File: config.mk
export PLATFORM = ihp-sg13g2
export DESIGN_NAME = uart_tx_arb
export DESIGN_NICKNAME = d
export VERILOG_FILES = /design/src/rtl/uart_tx_arb.sv
export SDC_FILE = /design/constraint.sdc
export NUM_CORES = 1
export LEC_CHECK = 0
export BUFFER_PORTS_ARGS = -buffer_cell sg13g2_buf_2
export CORE_MARGIN = 20
export CORE_UTILIZATION = 34
export CTS_BUF_LIST = sg13g2_buf_2
export DETAILED_ROUTE_END_ITERATION = 12
export PLACE_DENSITY = 0.7
export SKIP_LAST_GASP = 1
export SYNTH_ARGS = -nofsm -noshare
export SYNTH_HDL_FRONTEND = slang
export SYNTH_SLANG_ARGS = --single-unit
export TNS_END_PERCENT = 10
File: constraint.sdc
create_clock -name clk -period 2.54 [get_ports clk]
set_input_delay 0.381 -clock clk [delete_from_list [all_inputs] [get_ports clk]]
set_output_delay 0.381 -clock clk [all_outputs]
set_load 0.005 [all_outputs]
File: src/rtl/uart_tx_arb.sv
// Round-robin arbiter sharing one UART TX datapath among N_REQ byte producers.
// Optional frame timeout compiled in with `define UART_TX_ARB_TIMEOUT_EN.
module uart_tx_arb #(
  parameter int          N_REQ    = 4,
  parameter logic [19:0] BAUD_MIN = 20'd15,
  parameter logic [23:0] TIMEOUT  = 24'd2_000_000
) (
  input  logic               clk,
  input  logic               rst,
  input  logic [N_REQ-1:0]   req_valid,
  input  logic [8*N_REQ-1:0] req_data,
  output logic [N_REQ-1:0]   req_ready,
  input  logic [19:0]        baud,
  input  logic [9:0]         tx_bit_cnt,
  output logic               tx_sel,
  output logic               tx_set,
  output logic [7:0]         tx_din,
  output logic [2:0]         gnt_id,
  output logic               busy,
  output logic               done,
  output logic               err
);

  if (N_REQ < 2 || N_REQ > 8) begin : g_bad_nreq
    $error("uart_tx_arb: N_REQ must be in 2..8");
  end
  if (TIMEOUT == 24'd0) begin : g_bad_timeout
    $error("uart_tx_arb: TIMEOUT must be nonzero");
  end

  typedef enum logic [1:0] {IDLE, SEND, DRAIN} state_t;

  state_t      state, state_nxt;
  logic        abort_q, abort_nxt;
  logic [2:0]  ptr, ptr_nxt;
  logic        baud_ok;
  logic [7:0]  valid8;
  logic [63:0] data8;
  logic        win_found;
  logic [2:0]  win_idx;
  logic        accept;
  logic        timeout_hit;

  assign baud_ok = (baud >= BAUD_MIN);
  // Zero-padded views so 3-bit indices always address a full 8-entry range.
  assign valid8  = 8'(req_valid);
  assign data8   = 64'(req_data);

  always_comb begin
    logic [3:0] pos;
    win_found = 1'b0;
    win_idx   = 3'd0;
    pos       = 4'd0;
    for (int k = 0; k < N_REQ; k++) begin
      pos = {1'b0, ptr} + 4'(k);
      if (pos >= 4'(N_REQ)) pos = pos - 4'(N_REQ);
      if (!win_found && valid8[pos[2:0]]) begin
        win_found = 1'b1;
        win_idx   = pos[2:0];
      end
    end
  end

  assign accept  = (state == IDLE) && baud_ok && win_found;
  assign ptr_nxt = (win_idx == 3'(N_REQ - 1)) ? 3'd0 : win_idx + 3'd1;

  always_comb begin
    for (int i = 0; i < N_REQ; i++) begin
      req_ready[i] = accept && (win_idx == 3'(i));
    end
  end

`ifdef UART_TX_ARB_TIMEOUT_EN
  logic [23:0] timer;

  always_ff @(posedge clk) begin
    if (rst) begin
      timer <= 24'd0;
    end else if (accept) begin
      timer <= 24'd0;
    end else if (state == SEND && timer != 24'hFF_FFFF) begin
      timer <= timer + 24'd1;
    end
  end

  assign timeout_hit = (timer == TIMEOUT - 24'd1);
`else
  assign timeout_hit = 1'b0;
`endif

  // Completion wins over both abort causes when they coincide.
  always_comb begin
    state_nxt = state;
    abort_nxt = abort_q;
    case (state)
      IDLE: begin
        if (accept) begin
          state_nxt = SEND;
          abort_nxt = 1'b0;
        end
      end
      SEND: begin
        if (tx_bit_cnt == 10'd10) begin
          state_nxt = DRAIN;
          abort_nxt = 1'b0;
        end else if (!baud_ok || timeout_hit) begin
          state_nxt = DRAIN;
          abort_nxt = 1'b1;
        end
      end
      DRAIN:   state_nxt = IDLE;
      default: state_nxt = IDLE;
    endcase
  end

  always_ff @(posedge clk) begin
    if (rst) begin
      state   <= IDLE;
      abort_q <= 1'b0;
      ptr     <= 3'd0;
      tx_din  <= 8'd0;
      gnt_id  <= 3'd0;
    end else begin
      state   <= state_nxt;
      abort_q <= abort_nxt;
      if (accept) begin
        ptr    <= ptr_nxt;
        tx_din <= data8[{win_idx, 3'b000} +: 8];
        gnt_id <= win_idx;
      end
    end
  end

  // DRAIN keeps select high with set low so the TX core clears its counter.
  assign tx_sel = (state != IDLE);
  assign tx_set = (state == SEND);
  assign busy   = (state != IDLE);
  assign done   = (state == DRAIN) && !abort_q;
  assign err    = (state == DRAIN) && abort_q;

endmodule

==> results of run 1 <==
## area by class of cell
cell class | instances | area, um^2
clock buffers | 5 | 45.36
clock inverters | 1 | 5.443
fillers | 355 | 2662
inverters | 7 | 38.10
multi-input cells | 87 | 1047
flip-flops and latches | 15 | 734.8
tie cells | 16 | 116.1
repair buffers | 93 | 832.8
## report_power, final
group	total [mW]	switching [mW]	internal, mW
clock	0.0950	0.0547	0.0401
combinational	0.215	0.0912	0.124
sequential	0.369	0.0111	0.358
total	0.680	0.157	0.522
## registers in the layout, indices dropped and copies added (netlist names)
| name | flops |
|---|---|
| tx_din | 8 |
| ptr | 2 |
| state | 2 |
| abort_q | 1 |
| gnt_id | 2 |
## through the flow
step | utilization [%] | instances | power (mW)
floorplan | - | 134 | 0.5331
global placement | 50.51 | 218 | 0.5907
detailed placement | 50.51 | 218 | 0.5924
CTS | 51.44 | 224 | 0.6873
global route | 51.44 | 224 | 0.7180
finish | 51.44 | 224 | 0.6796
## critical path, stage by stage (launching register included)
cell and delay, ns:
sg13g2_dfrbpq_1 0.24, sg13g2_mux2_1 0.19, sg13g2_a221oi_1 0.37, sg13g2_buf_2 0.28
sg13g2_nor3_1 0.08, sg13g2_buf_2 0.08
## layer usage
layer   up-vias  GRT usage (%)  share of wire, %
Metal2      517          16.30                59
Metal1      632              -                 -
Metal3        2          8.124                41
Metal4        0              0              0.18
Metal5        -              0                 0
## worst min-delay path by stage
stage | start | endpoint | slack [ns] | cells past startpoint
5_1_grt | tx_din[3]$_SDFFE_PP0P_ | tx_din[3]$_SDFFE_PP0P_ | 0.32 | 2
4_1_cts | tx_din[0]$_SDFFE_PP0P_ | tx_din[0]$_SDFFE_PP0P_ | 0.31 | 2
6_report | tx_din[0]$_SDFFE_PP0P_ | tx_din[0]$_SDFFE_PP0P_ | 0.30 | 2
2_1_floorplan | tx_din[0]$_SDFFE_PP0P_ | tx_din[0]$_SDFFE_PP0P_ | 0.28 | 2
3_5_place_dp | tx_din[0]$_SDFFE_PP0P_ | tx_din[0]$_SDFFE_PP0P_ | 0.29 | 2
3_3_place_gp | tx_din[0]$_SDFFE_PP0P_ | tx_din[0]$_SDFFE_PP0P_ | 0.29 | 2
## cells by family after synthesis
logic type	after synthesis	synth area share [%]
and+or+nand+nor	55	23.93
AOI/OAI and AO/OA	22	11.51
buffers and inverters	16	10.24
DFF	15	36.72
muxes	9	16.14
other	2	0.7253
xor gates and xnor gates	1	0.7253
## cells in the final DEF (no fill, tap or decap), types with 4 or more instances in the layout
cell type         n
sg13g2_a21oi_1   13
sg13g2_and2_1     5
sg13g2_buf_1      6
sg13g2_buf_2     92
sg13g2_dfrbpq_1  15
sg13g2_inv_1      8
sg13g2_mux4_1     8
sg13g2_nand2_1   20
sg13g2_nor2_1     5
sg13g2_nor3_1     4
sg13g2_nor4_1     7
sg13g2_tiehi     15
==> flow_results.org, run 1 <==
** Floorplan
- The initialized floorplan defines 19 standard-cell rows.
- Horiz. Die Dim :: between 100 and 150 um
- Number of ports placed on the die boundary :: 88
- The initial utilization of the core area, before any placement, comes to 36.51%.
- Vertical die dimension :: 116.7 um
- The floorplan step defined a die boundary enclosing 0.01362 mm^2.
- The flow inserted 0 tap cells.
- Placeable core area :: 0.005481 mm^2

** Timing
- Number of max-fanout violations in the final report :: 0
- Setup slack after layout :: between 0.7 and 0.8 ns
- After layout, the minimum clock period comes to 1.811 ns.
- Worst Hold Slack :: 0.3001 ns
- Max frequency :: 0.5522 GHz
- Final setup skew :: 0.003167 ns
- Of the available clock period, the critical path in the final layout requires 71.29%.
- Headroom to the max-slew limit came out at 82.50%.
- Setup violations remaining at the end of the flow were counted as 0.
- Setup repair after global routing left no endpoint under its margin.
- TNS Setup :: 0 ns
- For the pin with the worst max-slew slack, the measured transition is around 0.44 ns.
- Final count of hold timing violations :: 0
- The final max-slew violation count was 0.

** Setup path
- In this run the critical register-to-register path is launched from ptr[1]$_SDFFE_PP0P_.
- CP startpoint kind :: flop
- The worst register-to-register path ends at tx_din[3]$_SDFFE_PP0P_.
- Reg-to-reg slack, setup :: approximately 0.95 ns
- Data required time of the critical path :: ~2.2 ns
- Worst path arrival time :: 1.43 ns
- Critical Path Source :: ptr[1]$_SDFFE_PP0P_
- CP Max Fanout :: 8
- Measured in cells, the most critical reg-to-reg path has a length of 6.
- End of the critical path :: req_ready[0]
- The worst setup path is of the reg -> out kind.
- Capturing element type of the critical path :: output pin

** Power and ir drop
- Leak :: 174.7 nW
- IR analysis of the VDD net gives a maximum drop of between 2 and 2.5 mV.
- Total power per unit cell area :: 241.0 mW/mm^2

** Route
- Number of design-rule violations left by the first detailed-router iteration :: 21
- The count of nets left with antenna violations once routing finished came out at 0.
- In the routed layout, each cell is associated on average with a via count of 5.138.
- After detailed routing, the total wire length is 5.623 mm.
- Metal3 Wirelength :: approximately 2.3 mm
- DRC viols :: 0
- Across all layers, the routed design uses 1151 vias.
- After detailed routing, the average wire length per cell comes to 25.10 um.
- WL Metal2 :: 3.329 mm
- Routed length on Metal4 :: around 10 um
- Before antenna repair, the detailed router went through 4 iterations.

** Flow run
- # Max-Cap Violations :: 0

** Clock network
- The number of hold buffers added after CTS was 0.
- The number of setup buffers added after CTS is 0.
- CTS Buf Count :: 5
- In this run, post-CTS repair resized a total of 0 instances.
- TritonCTS built the clock tree.
- Clock transition at the register clock pins on the worst setup and hold paths after CTS :: 0.05 ns
- In this run the number of H-tree levels came out at 2.
- Sinks on the clock net :: 15
- In this run the deepest clock path goes through 2 buffers.
- Clock latency reported for the late side of the worst-skew pair :: between 0.15 and 0.2 ns
- Root buffer cell :: sg13g2_buf_2

** Synth
- Yosys attributes the largest share of cell area to sg13g2_dfrbpq_1, sg13g2_mux4_1, sg13g2_nand2_1, sg13g2_a21oi_1, sg13g2_nor4_1.
- Seq/Total Area, Yosys :: 36.72%
- sg13g2_nand2_1 is the most common cell in the netlist.
- Post-synthesis instance area :: 0.002001 mm^2
- Number of flip-flops and latches in the synthesized netlist :: 15
- Synthesis handed over a netlist of 120 instances.
- Most instantiated flip-flop cell in the synthesis netlist :: sg13g2_dfrbpq_1
- Count of unique library cells instantiated by Yosys :: 29
- Area share of the leading cell type in the synthesized netlist :: around 37%
- Cell type with the largest total area after synthesis :: sg13g2_dfrbpq_1
- Synthesized area per cell :: ~17 um^2
- Total number of yosys warnings :: 1
- Commonest cells in the netlist :: sg13g2_nand2_1, sg13g2_dfrbpq_1, sg13g2_a21oi_1, sg13g2_mux4_1

** Global routing
- Tot GR Track Use :: 5.833%
- Via count of the first global-routing pass :: between 1000 and 1500
- Pin count of the biggest net entering global routing :: 9
- The number of antenna violations at the first check in global routing was 0.
- Global routing finished with a remaining overflow of 0.
- The first global-routing pass estimated 8.712 mm of wire.

** Placed design
- After legalization and detailed placement, the total HPWL measured 4.932 mm.
- The congestion estimate from routability-driven global placement came to 0.5660.
- After detailed placement, the total cell area comes to 0.002769 mm^2.
- Number of buffers inserted by port buffering :: 86
- At the placement stage, the worst setup path has a slack of 0.7489 ns.

** Status
- Run status :: completed

** Cells and area
- Layout overhead on the synthesized area :: 40.89%
- The net count of the finished layout is between 200 and 300.
- Final instance area :: 0.002820 mm^2
- The number of antenna diodes in the final layout is 0.
- Fraction of final layout cells with drive strength greater than 1 :: 43.75%

** Worst hold path
- The min-delay analysis places its worst path in the category reg -> reg.
Power figures use the tool's default switching activity.
==> run 2, diff against run 1 <==
clock period = 1.8 ns   (was 2.54 ns; I/O delays follow)
==> run 2 against run 1 <==
- clock-buffer cell count stayed put
- combinational power is 42% higher
- register-to-register slack worse by 0.58 ns
- largest cell class unchanged
- largest power group unchanged
- highest routed layer unchanged
==> flow_results.org, run 2 (synthesis gave the netlist of run 1 again) <==
** Cells and area
- Layout overhead on the synthesized area :: 40.89% (unchanged)
- The number of inserted diodes is 0 (unchanged).
- Ranked by flip-flop count, first place goes to tx_din.
- Most common cell after layout, fill and taps aside :: sg13g2_buf_2
- The area used by sequential logic in the layout was 734.8 um^2 (unchanged).
- The multi-input combinational cell area was 0.001047 mm^2 (unchanged).
- Total number of nets in the final design :: 293 (unchanged)
- Max reg flops :: 8 (unchanged)
- Commonest non-fill, non-tap cells in the layout :: sg13g2_buf_2, sg13g2_nand2_1, sg13g2_dfrbpq_1, sg13g2_tiehi, sg13g2_a21oi_1
- Number of non-filler instances in the completed layout :: 224 (unchanged)
- The count of fill cells added during filler insertion is 332 (-6.5%).
- Utilization of the core after routing :: 51.44% (unchanged)
- The fraction of layout cells with a size suffix above 1 was 43.75% (unchanged).

** Floorplan
- The number of rows in the core area was 19 (unchanged).
- Initial core utilization :: 36.51% (unchanged)
- The floorplan die width came to 116.7 um (unchanged).
- Vertical die dimension :: 116.7 um (unchanged)
- The count of pins on the block boundary is 88 (unchanged).
- The area of the placeable core came to 0.005481 mm^2 (unchanged).
- The area enclosed by the die boundary was 0.01362 mm^2 (unchanged).
- The total number of tap cells was 0 (unchanged).

** Power and ir drop
- Relative contribution of combinational cells to total power :: 31.9% (+0.2 points)
- The power per standard cell area is 340.5 mW/mm^2 (+41%).
- The clock network power share was 13.8% (-0.2 points).
- The peak supply drop is 2.580 mV (+4.2%).
- The net switching component of the power was 0.2225 mW (+42%).
- The cell-internal power came to 0.7373 mW (+41%).
- Switching fraction of total power :: 23.17% (+0.079 points)
- The static leakage power came to 179.4 nW (+2.7%).
- Part of the total power dissipated in sequential elements :: 54.3% (about the same)

** Setup path
- Capturing element type of the critical path :: output pin
- Cell breakdown of the critical path :: mux2_1 > a221oi_1 > buf_1 > nor3_1 > buf_2
- The number of cells on the worst reg-to-reg path was 6 (unchanged).
- Slowest Stage Delay on Critical Path :: 0.30 ns (-0.07 ns)
- CP startpoint kind :: flop
- The setup path with the least slack is of type reg -> out.
- For this design, the slowest cell found on the critical path is sg13g2_buf_1.
- The startpoint identified for the worst register-to-register timing path is ptr[1]$_SDFFE_PP0P_.
- Data required time of the critical path :: 1.53 ns (-0.63 ns)
- The arrival time of data at the critical path endpoint came to 1.29 ns (-0.14 ns).
- Reg-to-reg slack, setup :: 0.37 ns (-0.58 ns)
- Critical Path Source :: ptr[1]$_SDFFE_PP0P_
- End of the critical path :: req_ready[2]
- CP Max Fanout :: 8 (unchanged)
- R2R Path End :: tx_din[6]$_SDFFE_PP0P_

** Clock network
- Clock tree from TritonCTS :: done
- The maximum clock insertion buffer count is 2 (unchanged).
- The post-CTS repair timing setup buffer count came to 0 (unchanged).
- The total number of H-tree levels was 2 (unchanged).
- # hold bufs at CTS :: 0 (unchanged)
- Resized cells post-CTS :: 0 (unchanged)
- Root buffer cell :: sg13g2_buf_2
- The CTS buffer count is 5 (unchanged).
- The clock insertion delay at the later pin of the skew report was 0.19 ns (about the same).
- The clock-pin slew of the registers on the worst-case setup and hold paths came to 0.05 ns (about the same).
- The total clock sinks is 15 (unchanged).

** Timing
- Max frequency :: 0.6410 GHz
- Of the available clock period, the critical path in the final layout requires 86.67%.
- # setup viols final :: 0 (unchanged)
- Setup slack after layout :: 0.2399 ns (-0.4893 ns)
- Time the worst path needs with I/O delays and setup :: about 1.6 ns
- TNS Setup :: 0 ns (unchanged)
- The count of final hold-check violations is 0 (unchanged).
- The worst max-slew margin expressed relative to the limit is 86.53% (+4.0 points).
- Setup repair after global routing missed its margin :: false
- Final Slew Violations :: 0 (unchanged)
- Number of max-fanout violations in the final report :: 0 (unchanged)
- Final setup skew :: 0.009319 ns (+0.006153 ns)
- The transition time at the pin with the least slew margin was 0.3377 ns (-0.1010 ns).

** Status
- Run status :: completed

** Placed design
- The routability congestion estimate from global placement is 0.5616 (-0.78%).
- The number of cells after detailed placement is 218 (unchanged).
- The number of I/O port buffers came to 86 (unchanged).
- The half-perimeter wire length of the detailed placement result came to 4.873 mm (-1.2%).
- Worst setup slack before clock tree synthesis :: 0.3171 ns (-0.4318 ns)

** Global routing
- The number of antenna violations at the first check in global routing is 0 (unchanged).
- Pin count of the biggest net entering global routing :: 9 (unchanged)
- Total overflow reported by the global router :: 0 (unchanged)
- The global-route wire length before repair was 8.460 mm (-2.9%).
- Tot GR Track Use :: 5.759% (-0.074 points)
- Via count of the first global-routing pass :: 1252 (+4.3%)

** Route
- The DRC violation count after routing is 0 (unchanged).
- Detailed-route vias per instance :: 5.040 (-1.9%)
- Number of design-rule violations left by the first detailed-router iteration :: 58 (+180%)
- The via count is 1129 (-1.9%).
- The number of nets still failing antenna checks after routing came to 0 (unchanged).
- The number of detailed-route iterations in the first pass came to 3 (-1).
- The total routed wirelength is 5.528 mm (-1.7%).
- Average routed wire per standard cell :: 24.68 um (-1.7%)

** Flow run
- The total of max-cap violations was 0 (unchanged).

** Worst hold path
- Worst hold path type :: in -> reg
- The cell count of the worst hold path came to 2 (unchanged).
run 2: worst min path at each step:
| stage | startpoint | slack (ns) | to |
|---|---|---|---|
| final | rst | 0.26 | tx_din[0]$_SDFFE_PP0P_ |
| after global routing | rst | 0.25 | tx_din[0]$_SDFFE_PP0P_ |
| after floorplan | tx_din[0]$_SDFFE_PP0P_ | 0.28 | tx_din[0]$_SDFFE_PP0P_ |
| after CTS | rst | 0.26 | tx_din[0]$_SDFFE_PP0P_ |
| after detailed placement | tx_din[0]$_SDFFE_PP0P_ | 0.29 | tx_din[0]$_SDFFE_PP0P_ |
| after global placement | tx_din[0]$_SDFFE_PP0P_ | 0.29 | tx_din[0]$_SDFFE_PP0P_ |
run 2: final cells by class:
| class | count | area share [%] |
|---|---|---|
| flip-flops and latches | 15 | 26.06 |
| clock buffers | 5 | 1.609 |
| clock inverters | 1 | 0.1931 |
| tie cells | 16 | 4.118 |
| inverters | 7 | 1.351 |
| multi-input cells | 87 | 37.13 |
| repair buffers | 93 | 29.54 |
run 2: stage by stage:
step / hold WS (ns) / cell area [um^2] / power, mW
floorplan: 0.2788 / 2103 / 0.7522
global placement: 0.2870 / 2769 / 0.8314
detailed placement: 0.2940 / 2769 / 0.8361
CTS: 0.2581 / 2820 / 0.9685
global route: 0.2486 / 2820 / 1.011
finish: 0.2625 / 2820 / 0.9600
run 2: critical path, delay by kind of cell, from the launching register on:
family / cells / cell delay, ns
AOI/OAI and AO/OA: 1 / 0.18
buffers and inverters: 2 / 0.40
DFF: 1 / 0.24
muxes: 1 / 0.19
and+or+nand+nor: 1 / 0.10
run 2: power groups by stage:
stage / Combinational, mW / Clock, mW / Sequential (mW)
floorplan: 0.227 / 0 / 0.526
global placement: 0.304 / 0 / 0.527
detailed placement: 0.308 / 0 / 0.528
CTS: 0.309 / 0.139 / 0.521
global route: 0.335 / 0.152 / 0.524
finish: 0.306 / 0.133 / 0.521
run 2: routing by layer:
metal	vias up	routed length, um	track usage, %
Metal4	0	18	0
Metal5	-	0	0
Metal3	4	2236	8.486
Metal1	633	-	-
Metal2	492	3273	15.47
==> run 3, diff against run 2 <==
CTS_BUF_LIST = unset   (was sg13g2_buf_2)
==> run 3 against run 2 <==
- wire length is 0.36% higher
- global-route usage hardly changed
- power is 5.5% higher
- clock-buffer cell count stayed put
- flip-flop and latch count stayed put
- critical path type unchanged
==> flow_results.org, run 3 (synthesis gave the netlist of run 1 again) <==
** Floorplan
- The area enclosed by the die boundary was 0.01362 mm^2 (unchanged).
- Number of ports placed on the die boundary :: 88 (unchanged)
- Horiz. Die Dim :: 116.7 um (unchanged)
- The die height came to 116.7 um (unchanged).
- The number of rows in the core area came to 19 (unchanged).
- The initial core utilization is 36.51% (unchanged).
- Placeable core area :: 0.005481 mm^2 (unchanged)
- N_taps :: 0 (unchanged)

** Worst hold path
- The cell count of the worst hold path is 2 (unchanged).
- The path class of the tightest hold or removal check is in -> reg.

** Power and ir drop
- The clock network power share was 18.0% (+4.2 points).
- The total power consumption of the routed design came to 1.013 mW (+5.5%).
- Switching power :: 0.2269 mW (+2.0%)
- The static leakage power came to 178.6 nW (-0.45%).
- Switching fraction of total power :: 22.40% (-0.77 points)
- Total power per unit cell area :: 355.8 mW/mm^2 (+4.5%)
- Worst IR Drop VDD :: 1.693 mV (-34%)
- The power share of the combinational group is 30.3% (-1.6 points).
- The part of the total power dissipated in sequential elements was 51.6% (-2.7 points).
- P_int :: 0.7858 mW (+6.6%)

** Timing
- Setup repair after global routing left no endpoint under its margin.
- The total setup violations reported at the end of the flow is 0 (unchanged).
- The final max-slew violation count was 0 (unchanged).
- Final setup skew :: 0.005720 ns (-0.003599 ns)
- Period Utilization, post-route :: 86.43% (-0.24 points)
- Worst Hold Slack :: 0.2640 ns (+0.001483 ns)
- The final period demand of the worst path came to 1.556 ns (-0.004331 ns).
- Setup slack after layout :: 0.2442 ns (+0.004331 ns)
- The transition time at the pin with the least slew margin came to 0.3493 ns (+0.01156 ns).
- Final count of hold timing violations :: 0 (unchanged)
- The worst max-slew margin expressed relative to the limit was 86.07% (-0.46 points).
- Number of max-fanout violations in the final report :: 0 (unchanged)
- TNS Setup :: 0 ns (unchanged)
- Max frequency :: 0.6428 GHz (+0.28%)

** Setup path
- The logic depth of the worst path, buffers included came to 5 (unchanged).
- The reg-to-reg setup timing slack is 0.37 ns (about the same).
- The kind of cell with the highest combined delay along the critical path is buffers and inverters.
- Worst r2r path cells :: 6 (unchanged)
- The largest stage delay on the critical path was 0.30 ns (about the same).
- The arrival time of data at the critical path endpoint was 1.29 ns (about the same).
- Traced cell by cell, the critical path runs through mux2_1 > a221oi_1 > buf_1 > nor3_1 > buf_2.
- The worst setup path is captured at an output pin.
- The largest fanout on the critical path was 8 (unchanged).
- The required arrival time at the worst endpoint is 1.53 ns (about the same).
- Critical-path top delay cell :: sg13g2_buf_1
- The sum of buffers and inverters on the critical path was 2 (unchanged).
- CP startpoint kind :: flop
- The critical path in this run is classified as reg -> out.

** Placed design
- Placed insts :: 218 (unchanged)
- The instance area at placement was 0.002769 mm^2 (unchanged).
- The number of I/O port buffers was 86 (unchanged).
- Worst setup slack before clock tree synthesis :: 0.3171 ns (unchanged)
- The routability congestion estimate from global placement was 0.5616 (unchanged).
- Placed wire-length estimate after detailed placement :: 4.873 mm (unchanged)

** Clock network
- CTS Buf Count :: 5 (unchanged)
- The root buffer cell chosen for the clock tree is sg13g2_buf_4.
- Clock tree from TritonCTS :: done
- Number of buffers on the longest clock path :: 2 (unchanged)
- Clock transition at the register clock pins on the worst setup and hold paths after CTS :: 0.04 ns (about the same)
- The number of hold buffers added after cts was 0 (unchanged).
- Sinks on the clock net :: 15 (unchanged)
- Level count of the clock H-tree :: 2 (unchanged)
- Setup repair bufs after CTS :: 0 (unchanged)
- The clock insertion delay at the later pin of the skew report is 0.18 ns (about the same).
- Resized cells post-CTS :: 0 (unchanged)

** Cells and area
- ANT cells :: 0 (unchanged)
- Commonest non-fill, non-tap cells in the layout :: sg13g2_buf_2, sg13g2_nand2_1, sg13g2_dfrbpq_1, sg13g2_tiehi, sg13g2_a21oi_1
- Compared with the post-synthesis result, the final layout area differs by 42.25%.
- Max reg flops :: 8 (unchanged)
- Ranked by flip-flop count, first place goes to tx_din.
- Number of non-filler instances in the completed layout :: 224 (unchanged)
- Total number of nets in the final design :: 293 (unchanged)
- Most common cell after layout, fill and taps aside :: sg13g2_buf_2
- The finished layout cell area came to 0.002847 mm^2 (+0.97%).
- Fraction of final layout cells with drive strength greater than 1 :: 43.75% (unchanged)
- The utilization of the core after routing is 51.94% (+0.50 points).

** Route
- Average routed wire per standard cell :: 24.77 um (+0.36%)
- The via count came to 1138 (+0.80%).
- The number of detailed-route iterations in the first pass was 3 (unchanged).
- The DRC violation count after routing was 0 (unchanged).
- WL Metal2 :: 3.300 mm (+0.82%)
- Number of design-rule violations left by the first detailed-router iteration :: 49 (-16%)
- The Metal3 layer wire length in the routed design was 2.243 mm (+0.31%).
- The routed via count divided by cell count was 5.080 (+0.80%).
- The length of routed Metal4 wiring came to 4 um (-78%).
- The total routed wirelength is 5.548 mm (+0.36%).
- Post-route ant nets :: 0 (unchanged)

** Global routing
- The number of antenna violations at the first check in global routing was 0 (unchanged).
- Pin count of the biggest net entering global routing :: 9 (unchanged)
- The aggregate global routing overflow is 0 (unchanged).
- The global-route wire length before repair is 8.431 mm (-0.34%).
- The total global-route track usage was 5.751% (-0.0074 points).
- The number of global-route vias before repair came to 1242 (-0.80%).

** Status
- The flow ran to the end, and the final reports show no timing, DRC or antenna violations.

** Flow run
- # Max-Cap Violations :: 0 (unchanged)
-- run 3: changes by cell type in the layout (fill, tap and decap cells not counted) --
cell,change
sg13g2_buf_4,+5
sg13g2_buf_2,-5
-- run 3: worst paths after layout --
| kind | startpoint | to |
|---|---|---|
| worst max register to register | ptr[1]$_SDFFE_PP0P_ | tx_din[6]$_SDFFE_PP0P_ |
| worst min register to register | tx_din[0]$_SDFFE_PP0P_ | tx_din[0]$_SDFFE_PP0P_ |
| worst min-delay path | rst | tx_din[0]$_SDFFE_PP0P_ |
| worst max-delay path | ptr[1]$_SDFFE_PP0P_ | req_ready[0] |
-- run 3: metal layers --
| layer | global-route usage (%) | vias to the layer above | part of all wire (%) |
|---|---|---|---|
| Metal5 | 0 | - | 0 |
| Metal4 | 0 | 0 | 0.072 |
| Metal3 | 8.383 | 4 | 40 |
| Metal2 | 15.57 | 499 | 59 |
| Metal1 | - | 635 | - |
-- run 3: layout make-up --
class                   count  area (um^2)
fillers                   330         2635
multi-input cells          87         1047
repair buffers             93        832.8
flip-flops and latches     15        734.8
tie cells                  16        116.1
clock buffers               5        72.58
inverters                   7        38.10
clock inverters             1        5.443
-- run 3: power groups by stage --
stage	clock, mW	sequential (mW)	combinational, mW
after floorplan	0	0.526	0.227
after global placement	0	0.527	0.304
after detailed placement	0	0.528	0.308
after CTS	0.189	0.523	0.309
after global routing	0.203	0.526	0.334
final	0.183	0.523	0.307
